This run uses the ASAP7 PDK with modified .lib files. The gates' delay, capacitance and power values were changed, so the results differ from those of the original ASAP7. The other PDK files (.lef, .gds, wire RC) are unchanged.

File: config.mk
export PLATFORM = asap7
export DESIGN_NAME = parallel_serial_interface
export DESIGN_NICKNAME = d
export VERILOG_FILES = /design/src/rtl/parallel_serial_interface.sv
export SDC_FILE = /design/constraint.sdc
export NUM_CORES = 1
export LEC_CHECK = 0
export ABC_CLOCK_PERIOD_IN_PS = 495
export BUFFER_PORTS_ARGS = -buffer_cell BUFx2_ASAP7_75t_R
export CAP_MARGIN = 10
export CORE_ASPECT_RATIO = 0.7
export CORE_UTILIZATION = 49
export CORNER = TC
export DETAILED_ROUTE_END_ITERATION = 8
export GPL_TIMING_DRIVEN = 0
export PLACE_DENSITY_LB_ADDON = 0.3
export SETUP_SLACK_MARGIN = 20.0
export SLEW_MARGIN = 5
export SYNTH_ARGS = -nofsm -noshare
export SYNTH_HDL_FRONTEND = slang
export SYNTH_SLANG_ARGS = --single-unit
export TC_NLDM_LIB_FILES = /design/modified/asap7sc7p5t_AO_RVT_TT_nldm_211120.lib /design/modified/asap7sc7p5t_INVBUF_RVT_TT_nldm_220122.lib /design/modified/asap7sc7p5t_OA_RVT_TT_nldm_211120.lib /design/modified/asap7sc7p5t_SIMPLE_RVT_TT_nldm_211120.lib /design/modified/asap7sc7p5t_SEQ_RVT_TT_nldm_220123.lib
File: constraint.sdc
# times in ps, capacitances in fF
create_clock -name clk -period 495 [get_ports clk]
set_clock_uncertainty 15 [all_clocks]
set_input_delay 49.5 -clock clk [delete_from_list [all_inputs] [get_ports clk]]
set_output_delay 49.5 -clock clk [all_outputs]
set_load 5 [all_outputs]
File: src/rtl/parallel_serial_interface.sv
// Captures a 3x3 matrix of 16-bit elements on start and streams it out as
// 18 bytes (element a..i, high byte first) over a valid/ready byte link.
// A one-cycle FINISH state carries the done pulse before returning to IDLE.
module parallel_serial_interface (
    input  logic        clk,
    input  logic        rst,
    input  logic        start,
    input  logic [15:0] a_out,
    input  logic [15:0] b_out,
    input  logic [15:0] c_out,
    input  logic [15:0] d_out,
    input  logic [15:0] e_out,
    input  logic [15:0] f_out,
    input  logic [15:0] g_out,
    input  logic [15:0] h_out,
    input  logic [15:0] i_out,
    input  logic        out_ready,
    output logic [7:0]  serial_out,
    output logic        out_valid,
    output logic        busy,
    output logic        done
);

    typedef enum logic [1:0] {
        IDLE   = 2'd0,
        SEND   = 2'd1,
        FINISH = 2'd2
    } state_t;

    // Index of the final byte of a frame (9 elements x 2 bytes - 1).
    localparam logic [4:0] LAST_BYTE = 5'd17;

    state_t      state_q, state_d;
    logic [4:0]  cnt_q, cnt_d;
    logic        capture;

    logic [15:0] elem_in  [0:8];
    logic [7:0]  byte_sel [0:17];

    assign elem_in[0] = a_out;
    assign elem_in[1] = b_out;
    assign elem_in[2] = c_out;
    assign elem_in[3] = d_out;
    assign elem_in[4] = e_out;
    assign elem_in[5] = f_out;
    assign elem_in[6] = g_out;
    assign elem_in[7] = h_out;
    assign elem_in[8] = i_out;

    // One capture register per element; the byte table is a fixed rewiring
    // of those registers, so serial_out never depends on live inputs.
    generate
        for (genvar gi = 0; gi < 9; gi++) begin : g_elem
            logic [15:0] elem_q;

            // Hold the element captured at frame start until the next capture.
            always_ff @(posedge clk) begin
                if (rst) begin
                    elem_q <= '0;
                end else if (capture) begin
                    elem_q <= elem_in[gi];
                end
            end

            assign byte_sel[2*gi]     = elem_q[15:8];
            assign byte_sel[2*gi + 1] = elem_q[7:0];
        end
    endgenerate

    // State and byte counter registers.
    always_ff @(posedge clk) begin
        if (rst) begin
            state_q <= IDLE;
            cnt_q   <= '0;
        end else begin
            state_q <= state_d;
            cnt_q   <= cnt_d;
        end
    end

    // Next-state logic and outputs; outputs decode from registered state only.
    always_comb begin
        state_d    = state_q;
        cnt_d      = cnt_q;
        capture    = 1'b0;
        serial_out = 8'h00;
        out_valid  = 1'b0;
        busy       = 1'b0;
        done       = 1'b0;
        case (state_q)
            IDLE: begin
                if (start) begin
                    capture = 1'b1;
                    cnt_d   = '0;
                    state_d = SEND;
                end
            end
            SEND: begin
                out_valid  = 1'b1;
                busy       = 1'b1;
                serial_out = byte_sel[cnt_q];
                if (out_ready) begin
                    // Counter parks at the last index instead of wrapping.
                    if (cnt_q == LAST_BYTE) begin
                        state_d = FINISH;
                    end else begin
                        cnt_d = cnt_q + 5'd1;
                    end
                end
            end
            FINISH: begin
                done    = 1'b1;
                state_d = IDLE;
            end
            default: begin
                state_d = IDLE;
            end
        endcase
    end

endmodule
File: asap7_excerpts/config.mk
# From asap7/config.mk (excerpt)
# The design's config.mk overrides what is set with ?=.
export DONT_USE_CELLS          = *x1p*_ASAP7* *xp*_ASAP7*
export DONT_USE_CELLS          += SDF* ICG*
export IO_PLACER_H             ?= M4
export IO_PLACER_V             ?= M5
export PLACE_DENSITY ?= 0.60
export MIN_ROUTING_LAYER       ?= M2
export MIN_CLK_ROUTING_LAYER   ?= M4
export MAX_ROUTING_LAYER       ?= M7
File: asap7_excerpts/tech.lef
# From asap7/lef/asap7_tech_1x_201209.lef (excerpt)
LAYER M2
  TYPE ROUTING ;
  DIRECTION HORIZONTAL ;
  WIDTH 0.018 ;
  PITCH 0.045 0.036 ;
END M2
LAYER M3
  TYPE ROUTING ;
  DIRECTION VERTICAL ;
  PITCH 0.036 ;
  WIDTH 0.018 ;
END M3
LAYER M4
  TYPE ROUTING ;
  DIRECTION HORIZONTAL ;
  PITCH 0.048 ;
  WIDTH 0.024 ;
END M4
LAYER M5
  TYPE ROUTING ;
  DIRECTION VERTICAL ;
  PITCH 0.048 ;
  WIDTH 0.024 ;
END M5
LAYER M6
  TYPE ROUTING ;
  DIRECTION HORIZONTAL ;
  PITCH 0.064 ;
  WIDTH 0.032 ;
END M6
LAYER M7
  TYPE ROUTING ;
  DIRECTION VERTICAL ;
  PITCH 0.064 ;
  WIDTH 0.032 ;
  TYPE ROUTING ;
  DIRECTION VERTICAL ;
END M7
# From asap7/lef/asap7sc7p5t_28_R_1x_220121a.lef (excerpt)
SITE asap7sc7p5t
  CLASS CORE ;
  SIZE 0.054 BY 0.270 ;
END asap7sc7p5t
File: asap7_excerpts/setRC.tcl
# From asap7/setRC.tcl (excerpt)
# kohm/um and fF/um, for estimates until the routed wires are extracted.
set_layer_rc -layer M2 -resistance 4.62311E-02 -capacitance 1.84542E-01
set_layer_rc -layer M3 -resistance 3.63251E-02 -capacitance 1.53955E-01
set_layer_rc -layer M4 -resistance 2.03083E-02 -capacitance 1.89434E-01
set_layer_rc -layer M5 -resistance 1.93005E-02 -capacitance 1.71593E-01
set_layer_rc -layer M6 -resistance 1.18619E-02 -capacitance 1.76146E-01
set_layer_rc -layer M7 -resistance 1.25311E-02 -capacitance 1.47030E-01
set_wire_rc -signal -resistance 3.23151E-02 -capacitance 1.73323E-01
set_wire_rc -clock -resistance 5.13971E-02 -capacitance 1.44549E-01
File: asap7_excerpts/modified/cells.lib
/* modified .lib: these are not the original PDK's values */
/* Excerpt of the modified library that the flow read. It holds, for a selection of cell families,
   the type with the most total area after synthesis (run 1). Some cells of the worst setup path
   after synthesis (run 1) are included. Delay tables are given for some arcs of that path, cut to
   the rows and columns near its slews and loads. Where several tables fit an arc's edges, the
   slowest sets its delay; tables that set no delay on this path are left out. Further tables are
   examples, with their first few index points only. Units and nominal conditions, the same in each
   file, are given once. Other cells, attributes and tables are omitted. */
/* /design/modified/asap7sc7p5t_AO_RVT_TT_nldm_211120.lib (modified) */
library (asap7sc7p5t_AO_RVT_TT_nldm_211120) {
  delay_model : table_lookup;
  capacitive_load_unit (1,ff);
  leakage_power_unit : "1pW";
  time_unit : "1ps";
  voltage_unit : "1V";
  input_threshold_pct_fall : 50;
  input_threshold_pct_rise : 50;
  nom_voltage : 0.7;
  output_threshold_pct_fall : 50;
  output_threshold_pct_rise : 50;
  slew_lower_threshold_pct_fall : 10;
  slew_lower_threshold_pct_rise : 10;
  slew_upper_threshold_pct_fall : 90;
  slew_upper_threshold_pct_rise : 90;
  lu_table_template (delay_template_7x7_x1) {
    variable_1 : input_net_transition;
    variable_2 : total_output_net_capacitance;
  }
  cell (AO21x1_ASAP7_75t_R) {
    area : 0.08748;
    leakage_power () {
      value : 137.106;
    }
    pin (Y) {
      direction : output;
      function : "(A1 * A2) + (B)";
      max_capacitance : 46.08;
      timing () {
        related_pin : "A1";
        timing_sense : positive_unate;
        timing_type : combinational;
        cell_rise (delay_template_7x7_x1) {
          index_1 ("5, 10");
          index_2 ("0.72, 1.44, 2.88");
          values ( \
            "19.1845, 22.9499, 29.7921", \
            "20.4592, 24.2228, 31.0587" \
          );
        }
      }
    }
    pin (A1) {
      direction : input;
      capacitance : 0.711712;
      rise_capacitance : 0.711712;
      fall_capacitance : 0.700773;
    }
    pin (A2) {
      direction : input;
      capacitance : 0.729626;
      rise_capacitance : 0.729626;
      fall_capacitance : 0.729101;
    }
    pin (B) {
      direction : input;
      capacitance : 0.730543;
      rise_capacitance : 0.722573;
      fall_capacitance : 0.730543;
    }
  }
}
/* /design/modified/asap7sc7p5t_INVBUF_RVT_TT_nldm_220122.lib (modified) */
library (asap7sc7p5t_INVBUF_RVT_TT_nldm_211120) {
  lu_table_template (delay_template_7x7_x1) {
    variable_1 : input_net_transition;
    variable_2 : total_output_net_capacitance;
  }
  cell (BUFx2_ASAP7_75t_R) {
    area : 0.0729;
    leakage_power () {
      value : 158.254;
    }
    pin (Y) {
      direction : output;
      function : "A";
      max_capacitance : 92.16;
      timing () {
        related_pin : "A";
        timing_sense : positive_unate;
        timing_type : combinational;
        cell_rise (delay_template_7x7_x1) {
          index_1 ("5, 10, 20, 40");
          index_2 ("5.76, 11.52");
          values ( \
            "26.8069, 38.4991", \
            "28.6647, 40.2873", \
            "31.8505, 43.4703", \
            "37.4941, 49.1637" \
          );
        }
      }
    }
    pin (A) {
      direction : input;
      capacitance : 0.635792;
      rise_capacitance : 0.635792;
      fall_capacitance : 0.635734;
    }
  }
  cell (BUFx3_ASAP7_75t_R) {
    area : 0.08748;
    pin (Y) {
      direction : output;
      function : "A";
      max_capacitance : 92.16;
      timing () {
        related_pin : "A";
        timing_sense : positive_unate;
        timing_type : combinational;
        cell_rise (delay_template_7x7_x1) {
          index_1 ("20, 40, 80");
          index_2 ("5.76, 11.52, 23.04");
          values ( \
            "27.2306, 35.1088, 50.6296", \
            "32.6528, 40.6303, 56.1345", \
            "39.9537, 47.9373, 63.4704" \
          );
        }
      }
    }
    pin (A) {
      direction : input;
      capacitance : 0.749212;
      rise_capacitance : 0.749212;
      fall_capacitance : 0.749184;
    }
  }
  cell (INVx1_ASAP7_75t_R) {
    area : 0.04374;
    leakage_power () {
      value : 54.7399;
    }
    pin (Y) {
      direction : output;
      function : "!A";
      max_capacitance : 46.08;
      timing () {
        related_pin : "A";
        timing_sense : negative_unate;
        timing_type : combinational;
        cell_rise (delay_template_7x7_x1) {
          index_1 ("5, 10, 20");
          index_2 ("0.72, 1.44, 2.88");
          values ( \
            "6.49272, 9.25077, 14.641", \
            "8.1774, 10.9189, 16.2741", \
            "10.8976, 14.3525, 19.8947" \
          );
        }
      }
    }
    pin (A) {
      direction : input;
      capacitance : 0.719116;
      rise_capacitance : 0.719116;
      fall_capacitance : 0.718791;
    }
  }
}
/* /design/modified/asap7sc7p5t_OA_RVT_TT_nldm_211120.lib (modified) */
library (asap7sc7p5t_OA_RVT_TT_nldm_211120) {
  lu_table_template (delay_template_7x7_x1) {
    variable_1 : input_net_transition;
    variable_2 : total_output_net_capacitance;
  }
  power_lut_template (power_template_7x7_x1) {
    variable_1 : input_transition_time;
    variable_2 : total_output_net_capacitance;
  }
  cell (OA211x2_ASAP7_75t_R) {
    area : 0.11664;
    leakage_power () {
      value : 263.02;
    }
    pin (Y) {
      direction : output;
      function : "(A1 * B * C) + (A2 * B * C)";
      max_capacitance : 92.16;
      timing () {
        related_pin : "C";
        timing_sense : positive_unate;
        timing_type : combinational;
        when : "(A1 * A2 * B)";
        cell_fall (delay_template_7x7_x1) {
          index_1 ("5, 10, 20");
          index_2 ("1.44, 2.88");
          values ( \
            "57.359, 63.6441", \
            "59.9042, 66.2259", \
            "65.2612, 71.5761" \
          );
        }
      }
      internal_power () {
        related_pin : "C";
        when : "(!A1 * A2 * B)";
        rise_power (power_template_7x7_x1) {
          index_1 ("5, 10, 20");
          index_2 ("1.44, 2.88");
          values ( \
            "0.231713, 0.239324", \
            "0.229286, 0.237068", \
            "0.227557, 0.234743" \
          );
        }
      }
    }
    pin (A1) {
      direction : input;
      capacitance : 0.668686;
      rise_capacitance : 0.661879;
      fall_capacitance : 0.668686;
    }
    pin (A2) {
      direction : input;
      capacitance : 0.708164;
      rise_capacitance : 0.707812;
      fall_capacitance : 0.708164;
    }
    pin (B) {
      direction : input;
      capacitance : 0.539522;
      rise_capacitance : 0.539522;
      fall_capacitance : 0.530942;
    }
    pin (C) {
      direction : input;
      capacitance : 0.554102;
      rise_capacitance : 0.554102;
      fall_capacitance : 0.542323;
    }
  }
}
/* /design/modified/asap7sc7p5t_SIMPLE_RVT_TT_nldm_211120.lib (modified) */
library (asap7sc7p5t_SIMPLE_RVT_TT_nldm_211120) {
  lu_table_template (delay_template_7x7_x1) {
    variable_1 : input_net_transition;
    variable_2 : total_output_net_capacitance;
  }
  power_lut_template (power_template_7x7_x1) {
    variable_1 : input_transition_time;
    variable_2 : total_output_net_capacitance;
  }
  cell (AND4x1_ASAP7_75t_R) {
    area : 0.10206;
    leakage_power () {
      value : 138.192;
    }
    pin (Y) {
      direction : output;
      function : "(A * B * C * D)";
      max_capacitance : 46.08;
      timing () {
        related_pin : "A";
        timing_sense : positive_unate;
        timing_type : combinational;
        cell_rise (delay_template_7x7_x1) {
          index_1 ("5, 10");
          index_2 ("0.72, 1.44");
          values ( \
            "37.2468, 43.0809", \
            "38.8432, 44.7272" \
          );
        }
      }
    }
    pin (A) {
      direction : input;
      capacitance : 0.630297;
      rise_capacitance : 0.629071;
      fall_capacitance : 0.630297;
    }
    pin (B) {
      direction : input;
      capacitance : 0.585672;
      rise_capacitance : 0.585672;
      fall_capacitance : 0.573639;
    }
    pin (C) {
      direction : input;
      capacitance : 0.582262;
      rise_capacitance : 0.582262;
      fall_capacitance : 0.568255;
    }
    pin (D) {
      direction : input;
      capacitance : 0.601846;
      rise_capacitance : 0.601846;
      fall_capacitance : 0.58809;
    }
  }
  cell (NAND2x1_ASAP7_75t_R) {
    area : 0.08748;
    leakage_power () {
      value : 193.419;
    }
    pin (Y) {
      direction : output;
      function : "(!A) + (!B)";
      max_capacitance : 46.08;
      timing () {
        related_pin : "A";
        timing_sense : negative_unate;
        timing_type : combinational;
        cell_fall (delay_template_7x7_x1) {
          index_1 ("20, 40, 80");
          index_2 ("0.72, 1.44, 2.88");
          values ( \
            "12.3386, 15.2434, 20.4017", \
            "15.338, 18.9186, 24.9482", \
            "18.8908, 23.795, 31.5116" \
          );
        }
      }
      internal_power () {
        related_pin : "B";
        rise_power (power_template_7x7_x1) {
          index_1 ("5, 10");
          index_2 ("0.72, 1.44");
          values ( \
            "0.207468, 0.215721", \
            "0.199306, 0.205772" \
          );
        }
      }
    }
    pin (A) {
      direction : input;
      capacitance : 1.25753;
      rise_capacitance : 1.25753;
      fall_capacitance : 1.21154;
    }
    pin (B) {
      direction : input;
      capacitance : 1.25772;
      rise_capacitance : 1.25583;
      fall_capacitance : 1.25772;
    }
  }
  cell (NOR2x1_ASAP7_75t_R) {
    area : 0.08748;
    leakage_power () {
      value : 81.2422;
    }
    pin (Y) {
      direction : output;
      function : "(!A * !B)";
      max_capacitance : 46.08;
      timing () {
        related_pin : "A";
        timing_sense : negative_unate;
        timing_type : combinational;
        cell_rise (delay_template_7x7_x1) {
          index_1 ("5, 10");
          index_2 ("0.72, 1.44, 2.88");
          values ( \
            "11.3953, 14.84, 21.6263", \
            "13.2414, 16.7134, 23.5349" \
          );
        }
      }
    }
    pin (A) {
      direction : input;
      capacitance : 1.26171;
      rise_capacitance : 1.21432;
      fall_capacitance : 1.26171;
    }
    pin (B) {
      direction : input;
      capacitance : 1.28165;
      rise_capacitance : 1.28165;
      fall_capacitance : 1.27853;
    }
  }
  cell (OR3x1_ASAP7_75t_R) {
    area : 0.08748;
    leakage_power () {
      value : 158.058;
    }
    pin (Y) {
      direction : output;
      function : "(A) + (B) + (C)";
      max_capacitance : 46.08;
      timing () {
        related_pin : "B";
        timing_sense : positive_unate;
        timing_type : combinational;
        cell_fall (delay_template_7x7_x1) {
          index_1 ("10, 20, 40, 80");
          index_2 ("2.88, 5.76, 11.52");
          values ( \
            "52.5697, 66.7739, 93.1581", \
            "55.8729, 70.0793, 96.4833", \
            "62.1832, 76.4359, 102.826", \
            "72.0368, 86.7113, 113.432" \
          );
        }
      }
    }
    pin (A) {
      direction : input;
      capacitance : 0.745301;
      rise_capacitance : 0.745301;
      fall_capacitance : 0.742659;
    }
    pin (B) {
      direction : input;
      capacitance : 0.696858;
      rise_capacitance : 0.682596;
      fall_capacitance : 0.696858;
    }
    pin (C) {
      direction : input;
      capacitance : 0.697218;
      rise_capacitance : 0.681626;
      fall_capacitance : 0.697218;
    }
  }
}
/* /design/modified/asap7sc7p5t_SEQ_RVT_TT_nldm_220123.lib (modified) */
library (asap7sc7p5t_SEQ_RVT_TT_nldm_220123) {
  lu_table_template (delay_template_7x7) {
    variable_1 : input_net_transition;
    variable_2 : total_output_net_capacitance;
  }
  power_lut_template (passive_power_template_7x1) {
    variable_1 : input_transition_time;
  }
  cell (DFFHQNx1_ASAP7_75t_R) {
    area : 0.2916;
    leakage_power () {
      value : 250.413;
    }
    pin (QN) {
      direction : output;
      function : "IQN";
      max_capacitance : 46.08;
      timing () {
        related_pin : "CLK";
        timing_sense : non_unate;
        timing_type : rising_edge;
        cell_rise (delay_template_7x7) {
          index_1 ("5, 10, 20");
          index_2 ("0.72, 1.44");
          values ( \
            "43.1348, 47.6178", \
            "44.7224, 49.2105", \
            "47.72, 52.2094" \
          );
        }
      }
    }
    pin (CLK) {
      direction : input;
      capacitance : 0.493725;
      rise_capacitance : 0.493446;
      fall_capacitance : 0.493725;
      internal_power () {
        when : "(!D * !QN)";
        fall_power (passive_power_template_7x1) {
          index_1 ("5, 10, 20");
          values ( \
            "0.504977, 0.501956, 0.496765" \
          );
        }
      }
    }
    pin (D) {
      direction : input;
      capacitance : 0.581175;
      rise_capacitance : 0.581175;
      fall_capacitance : 0.577934;
    }
    ff (IQN,IQNN) {
      clocked_on : "CLK";
      next_state : "!D";
    }
  }
}
The following results are with the modified .lib, not the original.
* After elaboration in Yosys (flattened, before gate mapping)
Index checks and enable logic that the tools add are counted.
** Storage, ports and cells
- Bits in registers :: 151
- Bits of input ports :: 148
- Output and inout port bits :: 11
- Word-level logic and storage cells :: 41
** Cells by class
- Add/subtract/negate cells :: 1
- Magnitude comparators :: 1
- Equal/unequal tests :: 7
- Multiplexer cells :: 16
- Bitwise operators :: 1
- Reductions and logical operators :: 4
** Operator list (count)
- binary-select mux 8 bit (select 5 bit) :: 1
- two-way mux 8 bit :: 3
- two-way mux 5 bit :: 3
- case mux 5 bit (2 select lines) :: 1
- inequality test 2 bit (second input constant) :: 4
- greater-or-equal comparator 6 bit (second input constant) :: 1
- two-way mux 2 bit :: 3
- inverter 5 -> 6 bit :: 1
- adder 5 x 1 -> 5 bit (second input constant) :: 1
- equality test 5 bit (second input constant) :: 1
- two-way mux 1 bit :: 4
- case mux 2 bit (2 select lines) :: 1
- AND reduction 4 bit :: 1
- AND reduction 3 bit :: 1
- equality test 2 x 1 -> 1 bit (second input constant) :: 1
- equality test 2 bit (second input constant) :: 1
- zero test 2 bit :: 1
- nonzero test 2 bit :: 1

* Logic depth before layout (Yosys ltp)
Gate-level depths: netlist (run 1).
- Depth in word-level cells :: 5
- Mapped depth :: 8
- Gate-level depth less buffers :: 5

* Least setup slack after synthesis (run 1)
No wires, ideal clock.
- Path kind :: flip-flop to output port
- Start :: register cnt_q[0]
- End :: output port serial_out[0]
- Arrival :: 343.2 ps
- Required time :: 430.5 ps
- Slack :: 87.3 ps
- Cell stages (with the launch flop) :: 8
- Path buffers :: 4
- Cell sequence :: DFFHQNx1 -> BUFx2 -> BUFx2 -> BUFx3 -> BUFx2 -> NAND2x1 -> OA211x2 -> OR3x1
** Between the ends
- Longest elaborated chain between the ends :: 5
** Ends and longest elaborated chain
- from (decl) :: line 34 : logic [4:0] cnt_q, cnt_d;
- from (signal assigned) :: line 77 : cnt_q <= cnt_d;
- inverter 5 -> 6 bit (implied by the code) :: line 101 : serial_out = byte_sel[cnt_q];
- binary-select mux 8 bit (select 5 bit) :: line 101
- two-way mux 8 bit (implied by the code) (2 in series) :: line 101
- two-way mux 8 bit :: line 90 : case (state_q)
- to (decl) :: line 18 : output logic [7:0] serial_out,
Every way passes these cells. The select of a mux whose other input is x is not followed.

* Final worst setup path (run 1)
- Start :: register cnt_q[1]
- End :: output port serial_out[4]
The elaborated chain is that of the path after synthesis.

* The excerpt's cells in the synthesized netlist (run 1)
** Cells by type
- DFFHQNx1 :: count 151, area of all instances 44.032 µm²
- OA211x2 :: count 189, area of all instances 22.045 µm²
- NAND2x1 :: count 132, area of all instances 11.547 µm²
- AO21x1 :: count 111, area of all instances 9.710 µm²
- BUFx2 :: count 80, area of all instances 5.832 µm²
- INVx1 :: count 81, area of all instances 3.543 µm²
- NOR2x1 :: count 17, area of all instances 1.487 µm²
- OR3x1 :: count 14, area of all instances 1.225 µm²
- AND4x1 :: count 5, area of all instances 0.510 µm²
- BUFx3 :: count 2, area of all instances 0.175 µm²
- other types (14) :: count 52, area of all instances 5.730 µm²
- total :: count 834, area of all instances 105.836 µm²

* Cell delays on the worst setup path before layout (run 1)
No wires, ideal clock.
** Start of the path
- Path kind :: flip-flop to output port
- Clock arrival at the launching flip-flop :: 0.0 ps
** Arc by arc
- DFFHQNx1 :: arc CLK -> QN, edge in and out rise -> rise, input transition 0.0 ps, load capacitance 0.64 fF, cell delay 41.0 ps
- BUFx2 :: arc A -> Y, edge in and out rise -> rise, input transition 15.7 ps, load capacitance 6.46 fF, cell delay 31.9 ps
- BUFx2 :: arc A -> Y, edge in and out rise -> rise, input transition 32.3 ps, load capacitance 10.20 fF, cell delay 44.3 ps
- BUFx3 :: arc A -> Y, edge in and out rise -> rise, input transition 48.7 ps, load capacitance 10.80 fF, cell delay 41.2 ps
- BUFx2 :: arc A -> Y, edge in and out rise -> rise, input transition 36.5 ps, load capacitance 9.64 fF, cell delay 44.4 ps
- NAND2x1 :: arc A -> Y, edge in and out rise -> fall, input transition 46.4 ps, load capacitance 0.54 fF, cell delay 15.0 ps
- OA211x2 :: arc C -> Y, edge in and out fall -> fall, input transition 14.3 ps, load capacitance 0.70 fF, cell delay 58.9 ps
- OR3x1 :: arc B -> Y, edge in and out fall -> fall, input transition 20.3 ps, load capacitance 5.00 fF, cell delay 66.4 ps
** At the end point
- Arrival :: 343.2 ps
- Required time :: 430.5 ps
- Slack :: 87.3 ps

The following results are with the modified .lib, not the original.
==> implementation parameters, run 1 <==
Parameter                              Value

Route
  Detailed Routing Iterations Pass 1    4
  Avg WL per Cell    ~2.4 um
  Count of routing violations after the opening detailed-route iteration    313
  Number of remaining DRC errors    0
  Vias after detailed routing    9479
  Number of nets with antenna violations after detailed routing    0
  Routed via count divided by cell count    around 7.5
  Final Routed Wirelength    3000 um

STA
  Minimum period implied by the final worst setup slack    around 500 ps
  Worst slew pin tran    around 160 ps
  Max frequency    1.98 GHz
  Smallest setup slack after layout    -9.69 ps
  Unrepaired setup endpoints after global routing    yes
  Final Hold Slack    roughly 9 ps
  Headroom to the max-slew limit    between 50% and 60%
  Max-slew violations    0
  Share of the clock period used by the worst path after layout    102%
  Total of endpoints with negative setup slack in the final report    7
  Count of endpoints failing hold in the final timing report    0

Placement
  IO Port Bufs    approximately 160
  Sum of net half-perimeters after detailed placement    approximately 2100 um
  Pre-CTS worst setup slack    29.4 ps
  GP Congestion    about 0.62
  Placed inst area    120 sq um

Floorplan
  Die Width    19.6 um
  Area enclosed by the die boundary    between 200 and 300 sq um
  Y dimension of the die    roughly 14 um
  FP Rows    45
  Floorplan Core Area    about 210 sq um
  Total I/O pin count    159
  Effective utilization at floorplan    between 40% and 50%

Final layout
  Share of post-route cells with drive strength above 1    between 50% and 60%
  Finished Core Util    roughly two thirds
  Leading cell type in the layout, fill and taps excluded    BUFx2_ASAP7_75t_R
  Nets@finish    about 1300
  Antenna Diode Count    0
  Filler cells    ~1100
  Area growth, synth to finish    31.1%
  Commonest cells after routing, fill and taps aside    BUFx2_ASAP7_75t_R (364), OA211x2_ASAP7_75t_R (189), DFFHQNx1_ASAP7_75t_R (150)
  Design Area, Final    between 100 and 150 sq um

Critical path
  Category of the worst setup path launch point    register
  Kind of critical path    reg2out
  Critical path arrival    approximately 440 ps
  Reg2Reg Depth    6
  Cell type of the slowest stage on the worst timing path    DFFHQNx2_ASAP7_75t_R
  Critical path's largest stage delay    between 70 and 80 ps
  Endpoint kind of the worst setup timing path    primary output
  CP Max Fanout    6
  Crit-path cells    AND2x4 -> BUFx6f -> OA211x2 -> AO21x1 -> OR3x1 -> AO221x1 -> BUFx3
  Number of cells on the critical path    7
  CP Buf/Inv Count    2
  Delay-heaviest family, CP    compound AO/OA/AOI/OAI gates
  Data required time of the critical path    ~430 ps

Run
  Max-cap check violation count    0

Power
  IR Drop Worst-Case VDD    0.00363 V
  Static power due to leakage    166 nW
  Power Dens Cells    between 7000 and 8000 mW/mm^2

Clock tree
  TritonCTS clock tree    done
  Clock sink count    roughly 150
  Total number of H-tree levels    4
  Clock root buffer    BUFx4_ASAP7_75t_R
  TritonCTS buffer count    17
  Worst skew pair latency    ~92 ps
  Clock edge transition at the registers on the reported setup and hold paths    approximately 18 ps
  Clock Tree Buf Depth    2

Global routing
  Total track usage    approximately an eighth
  Sum of overflow across all layers after global routing    0
  Largest net degree at the start of global routing    17
  Via count of the first global-routing pass    a little under 9000
  Global-route wire length before repair    approximately 4500 um

Synth
  Post-synthesis sequential element count    151
  Post-synth design cell area    approximately 110 sq um
  Share of the synthesized area in the top cell type    between 40% and 50%
  Warnings from Yosys    1
  Yosys cell types    24
  Post-synthesis area per instance    0.127 sq um
  Dominant cells by area after synthesis    DFFHQNx1_ASAP7_75t_R (42%), OA211x2_ASAP7_75t_R (21%), NAND2x1_ASAP7_75t_R (11%)
  Post-Syn Nets    roughly 980
  Dominant combinational cell family by area after synthesis    compound AO/OA/AOI/OAI gates
  Xor/xnor share of the synthesized area    0%
  Adder and majority cell fraction of the synthesized area    0%
  Cell taking the most area after synthesis    DFFHQNx1_ASAP7_75t_R
  Post-synthesis cell count    around 830
  Compound-cell area share of the yosys netlist    about a third
  Synthesized-area fraction occupied by and/or/nand/nor cells    roughly 15%
  Sequential cell area fraction in the yosys report    between 40% and 50%

Outcome
  Outcome    complete, but fails checks
  Violations in the final reports    setup timing

Hold path
  Kind of path behind the tightest hold check    in2reg
  Hold Path Cell Cnt    3
## through the flow
step	TNS (ps)	std cells	total power [mW]
global placement	0	1082	0.595
CTS	-33.4	1268	1.09
finish	-49.1	1269	1.09
global route	-129	1269	1.11
floorplan	0	834	0.546
detailed placement	0	1082	0.596
## area by class of cell
cell class / instances / area (sq um) / share of cell area (%)
Buffer: 82 / 6.85 / 4.94
Clock buffer: 26 / 5.48 / 3.95
Clock inverter: 5 / 0.452 / 0.326
Inverter: 82 / 3.62 / 2.61
Multi-Input combinational cell: 519 / 52.3 / 37.7
Sequential cell: 151 / 44.0 / 31.7
Tap cell: 90 / 2.62 / 1.89
Timing Repair Buffer: 314 / 23.3 / 16.8
## sequential cells by signal, summed over array words and instances (netlist names)
signal / count
cnt_q: 5
g_elem.elem_q: 144
state_q: 2
## cell families (layout without fill, tap and decap cells)
logic type	after synthesis	after routing
simple gates	182	182
flops	151	151
buf+inv	164	509
compound gates	337	337
## worst register-to-register path, stage delays in order (launching register included)
cell	delay [ps]
DFFHQNx2_ASAP7_75t_R	69
AND2x4_ASAP7_75t_R	42
BUFx6f_ASAP7_75t_R	23
AND4x2_ASAP7_75t_R	62
AOI211x1_ASAP7_75t_R	88
AND4x1_ASAP7_75t_R	63
OA21x2_ASAP7_75t_R	40
## final timing paths
path	end	slack (ps)	from
max	serial_out[4]	-10	cnt_q[1]
min reg2reg	cnt_q[4]	83	cnt_q[4]
max reg2reg	cnt_q[3]	86	cnt_q[1]
min	g_elem[6].elem_q[6]	9	g_out[6]
## cells in the mapped netlist, drive strengths merged
library cell and number:
OA211 189, DFFHQN 151, NAND2 132, AO21 111, BUF 82, INV 82
OA21 22, NOR2 17, OR3 14, AO221 7, AND2 6, AND4 6
AND3 5, AOI21 4, AO32 1, AO33 1, AOI211 1, NOR3 1
OAI21 1, OR2 1
## per-layer routing
metal / track usage, % / share of wire (%) / up-vias / wire length, um
M5: 3.33 / 3.6 / 2 / 107
M7: 0 / 0 / - / 0
M2: 32.8 / 39 / 4975 / 1160
M6: 0 / 0 / 0 / 0
M3: 22.4 / 42 / 796 / 1270
M4: 4.93 / 15 / 114 / 460
M1: - / - / 3592 / -
## power by group
group | switching (mW) | internal [mW] | total [mW]
Sequential | 0.0215 | 0.350 | 0.372
Clock | 0.157 | 0.318 | 0.476
Combinational | 0.104 | 0.142 | 0.246
## what timing repair did
| item | 4_1_cts | 5_1_grt |
|---|---|---|
| pin swaps | 4 | 7 |
| gates resized for setup | 53 | 5 |
| endpoints found under the hold margin | 146 | 0 |
| setup buffers | 5 | 0 |
| hold buffers | 148 | 0 |
| gates cloned | 2 | 1 |
| setup endpoints to repair | 8 | 8 |
Note: power is estimated with default switching activity, not from simulation.
==> run 2: changes to the inputs <==
--- a/config.mk
+++ b/config.mk
@@ -5,12 +5,16 @@
 export SDC_FILE = /design/constraint.sdc
 export NUM_CORES = 1
 export LEC_CHECK = 0
+export ABC_AREA = 1
 export ABC_CLOCK_PERIOD_IN_PS = 495
 export BUFFER_PORTS_ARGS = -buffer_cell BUFx2_ASAP7_75t_R
 export CAP_MARGIN = 10
+export CELL_PAD_IN_SITES_DETAIL_PLACEMENT = 1
+export CELL_PAD_IN_SITES_GLOBAL_PLACEMENT = 1
 export CORE_ASPECT_RATIO = 0.7
-export CORE_UTILIZATION = 49
+export CORE_UTILIZATION = 44
 export CORNER = TC
+export CTS_CLUSTER_SIZE = 10
 export DETAILED_ROUTE_END_ITERATION = 8
 export GPL_TIMING_DRIVEN = 0
 export PLACE_DENSITY_LB_ADDON = 0.3
The following results are with the modified .lib, not the original.
==> implementation parameters, run 2 <==
Parameter                              Value

Outcome
  Outcome    finished, final reports clean

Global routing
  Largest net degree at the start of global routing    17 (unchanged)
  Global Route M4 Usage    3.03% (-1.9 points)
  Most congested layer reported by global routing    M2
  Global-route wire length before repair    4890 um (+8.1%)
  M3 Resource Use GR    21.6% (-0.81 points)
  Sum of overflow across all layers after global routing    0 (unchanged)
  M2 Resource Use GR    29.2% (-3.6 points)
  Total track usage    11.6% (-1.3 points)
  Via count of the first global-routing pass    9162 (+5.7%)

Synth
  Post-synthesis cell count    1006 (+21%)
  Synth Flop Type    DFFHQNx1_ASAP7_75t_R
  Post-synthesis sequential element count    151 (unchanged)
  Post-synth design cell area    120 sq um (+14%)
  Warnings from Yosys    1 (unchanged)
  Share of the synthesized area in the top cell type    36.6% (-5.0 points)
  Cell taking the most area after synthesis    DFFHQNx1_ASAP7_75t_R
  Dominant cells by area after synthesis    DFFHQNx1_ASAP7_75t_R (37%), OA211x2_ASAP7_75t_R (14%), OR3x1_ASAP7_75t_R (10%)
  Post-Syn Nets    1154 (+18%)
  Most frequent cells after synthesis    INVx1_ASAP7_75t_R (174), DFFHQNx1_ASAP7_75t_R (151), OA211x2_ASAP7_75t_R (144), OR3x1_ASAP7_75t_R (144), NAND2x1_ASAP7_75t_R (114)
  Post-synthesis area per instance    0.119 sq um (-5.8%)
  Yosys cell types    25 (+4.2%)
  Most instantiated library cell after synthesis    INVx1_ASAP7_75t_R
  Async set-or-reset flop fraction in the synthesized netlist    0% (unchanged)
  Sequential cell area fraction in the yosys report    36.6% (-5.0 points)

Clock tree
  Clock edge transition at the registers on the reported setup and hold paths    18 ps (about the same)
  Worst skew pair latency    93 ps (about the same)
  Clock Tree Buf Depth    2 (unchanged)
  Total number of H-tree levels    4 (unchanged)
  TritonCTS buffer count    17 (unchanged)
  Clock root buffer    BUFx4_ASAP7_75t_R
  Clock sink count    151 (unchanged)
  TritonCTS clock tree    done

Floorplan
  Die Width    21.8 um (+11%)
  Y dimension of the die    15.8 um (+11%)
  Floorplan Core Area    266 sq um (+25%)
  Effective utilization at floorplan    45.2% (-4.6 points)
  Total I/O pin count    159 (unchanged)
  Area enclosed by the die boundary    344 sq um (+23%)
  FP Rows    50 (+11%)

STA
  Headroom to the max-slew limit    74.6% (+24 points)
  Max frequency    2.11 GHz (+6.6%)
  Unrepaired setup endpoints after global routing    yes
  Minimum period implied by the final worst setup slack    473 ps (-31.4 ps)
  Setup TNS after final layout    0 ps (+49.1 ps)
  Share of the clock period used by the worst path after layout    95.6% (-6.4 points)
  Final Hold Slack    6.13 ps (-2.64 ps)
  Worst slew pin tran    81.3 ps (-75.3 ps)
  Total of endpoints with negative setup slack in the final report    0 (-7)
  Count of endpoints failing hold in the final timing report    0 (unchanged)
  Max-slew violations    0 (unchanged)

Final layout
  Share of post-route cells with drive strength above 1    38.4% (-17 points)
  Leading cell type in the layout, fill and taps excluded    BUFx2_ASAP7_75t_R
  Flip-flop count of the largest register after layout    144 (unchanged)
  Final standard cell count with taps included and fillers excluded    1305 (+2.8%)
  Biggest register    g_elem.elem_q
  Antenna Diode Count    0 (unchanged)
  Area growth, synth to finish    19.3%
  Nets@finish    1340 (+1.9%)
  Biggest registers after layout    g_elem.elem_q (144), cnt_q (5), state_q (2)
  Commonest cells after routing, fill and taps aside    BUFx2_ASAP7_75t_R (215), INVx1_ASAP7_75t_R (174), DFFHQNx1_ASAP7_75t_R (149)
  Finished Core Util    53.9% (-11 points)
  Filler cells    1969 (+87%)

Critical path
  Startpoint of the worst-slack reg-to-reg timing path    state_q[0]
  Data required time of the critical path    431 ps (about the same)
  Endpoint kind of the worst setup timing path    primary output
  Flop-to-flop setup slack    154 ps (+68 ps)
  CP Max Fanout    10 (+4)
  Critical path arrival    409 ps (-31 ps)
  Worst flop-to-flop path endpoint    g_elem[5].elem_q[0]
  Category of the worst setup path launch point    register
  Reg2Reg Depth    5 (-1)
  Kind of critical path    reg2out

Route
  Routed via count divided by cell count    7.54 (+0.88%)
  Vias after detailed routing    9834 (+3.7%)
  Number of remaining DRC errors    0 (unchanged)
  Final Routed Wirelength    3300 um (+10%)
  Count of routing violations after the opening detailed-route iteration    200 (-36%)
  Detailed Routing Iterations Pass 1    4 (unchanged)
  Number of nets with antenna violations after detailed routing    0 (unchanged)
  Avg WL per Cell    2.53 um (+7.2%)

Power
  Power Dens Cells    7690 mW/mm^2 (-2.5%)
  Static power due to leakage    172 nW (+3.7%)
  IR Drop Worst-Case VDD    0.00269 V (-26%)

Run
  Max-cap check violation count    0 (unchanged)

Placement
  Sum of net half-perimeters after detailed placement    2500 um (+17%)
  IO Port Bufs    157 (-0.63%)
  Cell Count Post-Placement    1263 (+17%)
  GP Congestion    0.597 (-3.9%)

Hold path
  Hold Path Cell Cnt    4 (+1)
  Startpoint of the most critical hold path    rst
  Worst hold path endpoint    cnt_q[1]
  Kind of path behind the tightest hold check    in2reg
## run 2: cell count changes after synthesis, moves of 20 or more
cell,previous run,this run
AO21x1_ASAP7_75t_R,111,35
AOI21x1_ASAP7_75t_R,4,78
INVx1_ASAP7_75t_R,81,174
NAND3x1_ASAP7_75t_R,0,25
OA211x2_ASAP7_75t_R,189,144
OA21x2_ASAP7_75t_R,22,2
OR3x1_ASAP7_75t_R,14,144
## run 2: per-stage QoR
stage          setup slack, ps  area [sq um]  power, mW
5_1_grt                   5.82           143       1.13
6_report                  21.7           143       1.10
4_1_cts                   16.5           143       1.10
2_1_floorplan              145           120      0.566
3_5_place_dp              96.1           135      0.620
3_3_place_gp              96.4           135      0.618
## run 2: cells by family (layout without fill, tap and decap cells)
group                  count (synthesis)  after routing  synth area share [%]
AND/OR/NAND/NOR                      319            319                  25.4
buffers and inverters                270            469                  13.0
flip-flops                           151            151                  36.6
AO/OA/AOI/OAI                        266            266                  25.0
## run 2: report_power, final
part	internal, mW	switching (mW)	total, mW
registers	0.352	0.0155	0.367
logic	0.123	0.131	0.254
clock network	0.316	0.165	0.481
total	0.790	0.312	1.10
## run 2: worst max-delay path, stage by stage, from the launching register on
cell	delay, ps
DFFHQNx2_ASAP7_75t_R	66
INVx3_ASAP7_75t_R	16
BUFx6f_ASAP7_75t_R	21
NOR2x2_ASAP7_75t_R	28
BUFx6f_ASAP7_75t_R	34
AOI21x1_ASAP7_75t_R	19
NAND3x1_ASAP7_75t_R	30
AOI21x1_ASAP7_75t_R	16
INVx1_ASAP7_75t_R	18
AOI21x1_ASAP7_75t_R	18
INVx1_ASAP7_75t_R	11
BUFx2_ASAP7_75t_R	28
## run 2: cell type report
type	instances	area, sq um	area share [%]
Multi-Input combinational cell	585	60.9	42.5
Sequential cell	151	44.1	30.7
Timing Repair Buffer	167	12.7	8.87
Buffer	90	8.72	6.08
Inverter	180	7.99	5.57
Clock buffer	23	5.26	3.67
Tap cell	100	2.92	2.03
Clock inverter	9	0.787	0.549
## run 2: worst max path at each step
stage                from            end  slack (ps)  depth (start not counted)
2_1_floorplan  state_q[1]  serial_out[0]         145                          6
3_3_place_gp     cnt_q[0]  serial_out[3]          96                         11
3_5_place_dp   state_q[1]  serial_out[5]          96                          7
4_1_cts          cnt_q[0]  serial_out[2]          16                         13
5_1_grt          cnt_q[0]  serial_out[2]           6                         12
6_report         cnt_q[0]  serial_out[2]          22                         11
## run 2: timing repair
item,CTS,global route
pin swaps,1,5
gates cloned,1,0
endpoints found under the setup margin,8,8
hold endpoints to repair,7,0
hold buffers,3,0
setup buffers,3,3
resized for setup,33,15
## run 2: routing by layer
layer	up-vias	wire, um	part of all wire, %
M4	115	355	11
M7	-	0	0
M3	644	1450	44
M1	3723	-	-
M5	0	107	3.2
M6	0	0	0
M2	5352	1390	42
==> run 3: changes to the inputs <==
--- a/config.mk
+++ b/config.mk
@@ -9,10 +9,8 @@
 export ABC_CLOCK_PERIOD_IN_PS = 495
 export BUFFER_PORTS_ARGS = -buffer_cell BUFx2_ASAP7_75t_R
 export CAP_MARGIN = 10
-export CELL_PAD_IN_SITES_DETAIL_PLACEMENT = 1
-export CELL_PAD_IN_SITES_GLOBAL_PLACEMENT = 1
 export CORE_ASPECT_RATIO = 0.7
-export CORE_UTILIZATION = 44
+export CORE_UTILIZATION = 49
 export CORNER = TC
 export CTS_CLUSTER_SIZE = 10
 export DETAILED_ROUTE_END_ITERATION = 8
The following results are with the modified .lib, not the original.
==> implementation parameters, run 3 (same netlist as run 2, synthesis figures left out) <==
Parameter                              Value

Global routing
  Sum of overflow across all layers after global routing    0 (unchanged)
  Global-route wire length before repair    4470 um (-8.6%)
  M3 Resource Use GR    20.0% (-1.7 points)
  Via count of the first global-routing pass    8674 (-5.3%)
  Largest net degree at the start of global routing    17 (unchanged)
  M2 Resource Use GR    29.7% (+0.56 points)
  Most congested layer reported by global routing    M2
  Total track usage    11.5% (-0.11 points)
  Global Route M4 Usage    3.58% (+0.55 points)

Outcome
  Outcome    finished, final reports clean

STA
  Total of endpoints with negative setup slack in the final report    0 (unchanged)
  Minimum period implied by the final worst setup slack    465 ps (-8.44 ps)
  Worst slew pin tran    80.0 ps (-1.31 ps)
  Max frequency    2.15 GHz (+1.8%)
  Share of the clock period used by the worst path after layout    93.9% (-1.7 points)
  Unrepaired setup endpoints after global routing    no
  Max-slew violations    0 (unchanged)
  Count of endpoints failing hold in the final timing report    0 (unchanged)
  Headroom to the max-slew limit    75.0% (+0.41 points)
  Setup TNS after final layout    0 ps (unchanged)

Power
  Static power due to leakage    172 nW (+0.33%)
  Power Dens Cells    7830 mW/mm^2 (+1.8%)
  IR Drop Worst-Case VDD    0.00322 V (+20%)
  Clock power frac    45.0% (+1.4 points)
  Switching fraction of total power    26.7% (-1.6 points)
  Proportion of power drawn by flip-flops and latches    32.7% (-0.6 points)
  Comb power frac    22.3% (-0.8 points)
  P_int    0.822 mW (+4.1%)
  Reported net switching power    0.300 mW (-3.7%)

Floorplan
  Effective utilization at floorplan    49.6% (+4.5 points)
  Area enclosed by the die boundary    313 sq um (-9.1%)
  Floorplan Core Area    242 sq um (-9.0%)
  Y dimension of the die    15.1 um (-4.6%)
  FP Rows    48 (-4.0%)
  Die Width    20.7 um (-4.8%)
  Total I/O pin count    159 (unchanged)

Final layout
  Biggest register    g_elem.elem_q
  Antenna Diode Count    0 (unchanged)
  Final standard cell count with taps included and fillers excluded    1302 (-0.23%)
  Leading cell type in the layout, fill and taps excluded    BUFx2_ASAP7_75t_R
  Commonest cells after routing, fill and taps aside    BUFx2_ASAP7_75t_R (218), INVx1_ASAP7_75t_R (174), DFFHQNx1_ASAP7_75t_R (150)
  Flip-flop count of the largest register after layout    144 (unchanged)
  Finished Core Util    59.3% (+5.4 points)
  Nets@finish    1342 (+0.15%)
  Area growth, synth to finish    19.4% (about the same)
  Biggest registers after layout    g_elem.elem_q (144), cnt_q (5), state_q (2)
  Share of post-route cells with drive strength above 1    38.0% (-0.45 points)

Critical path
  Delay-heaviest family, CP    buffers and inverters
  CP Max Fanout    10 (unchanged)
  Reg2Reg Depth    5 (unchanged)
  Data required time of the critical path    431 ps (about the same)
  Worst flop-to-flop path endpoint    g_elem[3].elem_q[4]
  Startpoint of the worst-slack reg-to-reg timing path    state_q[0]
  Critical path's largest stage delay    62 ps (-4 ps)
  Endpoint kind of the worst setup timing path    primary output
  Crit-path cells    INVx2 -> BUFx12f -> BUFx12f -> NAND2x1 -> AO21x1 -> NAND3x1 -> AOI21x1 -> INVx1 -> AOI21x1 -> INVx1 -> BUFx2
  Kind of critical path    reg2out
  Cell type of the slowest stage on the worst timing path    DFFHQNx1_ASAP7_75t_R
  CP Buf/Inv Count    6 (unchanged)
  Flop-to-flop setup slack    151 ps (-3 ps)
  Category of the worst setup path launch point    register
  Critical path arrival    400 ps (-8 ps)

Route
  Number of nets with antenna violations after detailed routing    0 (unchanged)
  Vias after detailed routing    9602 (-2.4%)
  Routed via count divided by cell count    7.37 (-2.1%)
  Avg WL per Cell    2.31 um (-8.8%)
  Detailed Routing Iterations Pass 1    5 (+1)
  Count of routing violations after the opening detailed-route iteration    262 (+31%)
  Final Routed Wirelength    3010 um (-9.0%)
  Number of remaining DRC errors    0 (unchanged)

Clock tree
  Clock root buffer    BUFx4_ASAP7_75t_R
  Clock Tree Buf Depth    2 (unchanged)
  Total number of H-tree levels    4 (unchanged)
  Clock sink count    151 (unchanged)
  TritonCTS clock tree    done
  Worst skew pair latency    93 ps (about the same)
  TritonCTS buffer count    17 (unchanged)
  Clock edge transition at the registers on the reported setup and hold paths    17 ps (about the same)

Hold path
  Kind of path behind the tightest hold check    in2reg
  Hold Path Cell Cnt    4 (unchanged)
  Worst hold path endpoint    cnt_q[4]
  Startpoint of the most critical hold path    rst

Placement
  Cell Count Post-Placement    1259 (-0.32%)
  Sum of net half-perimeters after detailed placement    2260 um (-9.5%)
  GP Congestion    0.583 (-2.3%)
  IO Port Bufs    157 (unchanged)

Run
  Max-cap check violation count    0 (unchanged)
[run 3: changes by cell type in the layout (fill, tap and decap cells not counted), moves of 2 or more]
cell and change:
BUFx2_ASAP7_75t_R +3, INVx4_ASAP7_75t_R -2, BUFx4f_ASAP7_75t_R +2, BUFx6f_ASAP7_75t_R -3, NAND2x2_ASAP7_75t_R -4, NAND2x1_ASAP7_75t_R +4
[run 3: worst max path at each step]
stage                    end       start  cells after the start  slack (ps)
2_1_floorplan  serial_out[0]  state_q[1]                      6         145
3_5_place_dp   serial_out[5]  state_q[1]                      7          97
3_3_place_gp   serial_out[3]    cnt_q[0]                     11          99
6_report       serial_out[7]    cnt_q[0]                     11          30
4_1_cts        serial_out[5]    cnt_q[0]                     11          20
5_1_grt        serial_out[7]    cnt_q[0]                     11          20
[run 3: layout make-up]
type / count / area (sq um)
Sequential cell: 151 / 44.0
Tap cell: 96 / 2.80
Inverter: 180 / 7.98
Fill cell: 1313 / 98.7
Clock inverter: 5 / 0.394
Multi-Input combinational cell: 585 / 60.7
Timing Repair Buffer: 169 / 12.6
Buffer: 90 / 9.00
Clock buffer: 26 / 5.95
[run 3: per-stage QoR]
stage	power [mW]	setup slack, ps	hold WS [ps]	area [sq um]
final	1.12	30.2	6.93	143
after global routing	1.14	20.0	6.71	143
after global placement	0.616	98.8	58.6	134
after floorplan	0.566	145	55.9	120
after detailed placement	0.617	97.4	62.1	134
after CTS	1.11	19.6	8.32	142
[run 3: routing by layer]
metal | vias up | wire length, um
M1 | 3726 | -
M2 | 5027 | 1210
M3 | 746 | 1250
M4 | 103 | 429
M5 | 0 | 112
M6 | 0 | 0
M7 | - | 0
[run 3: repair_timing]
item	in CTS	in global routing
cloned	0	1
hold buffers	3	0
pin swaps	1	10
setup endpoints to repair	8	8
hold endpoints to repair	7	0
resized for setup	7	35
setup buffers	3	5
[run 3: worst register-to-register path, delay by kind of cell, from the launching register on]
| kind | cells | stage delay [ps] |
|---|---|---|
| DFF | 1 | 78 |
| buffers and inverters | 2 | 99 |
| and+or+nand+nor | 2 | 81 |
| AOI/OAI and AO/OA | 1 | 62 |
[run 3: power groups by stage]
| stage | registers, mW | clock network (mW) | logic (mW) |
|---|---|---|---|
| finish | 0.367 | 0.505 | 0.251 |
| global route | 0.368 | 0.516 | 0.260 |
| detailed placement | 0.377 | 0 | 0.240 |
| floorplan | 0.376 | 0 | 0.190 |
| global placement | 0.377 | 0 | 0.239 |
| CTS | 0.367 | 0.505 | 0.243 |
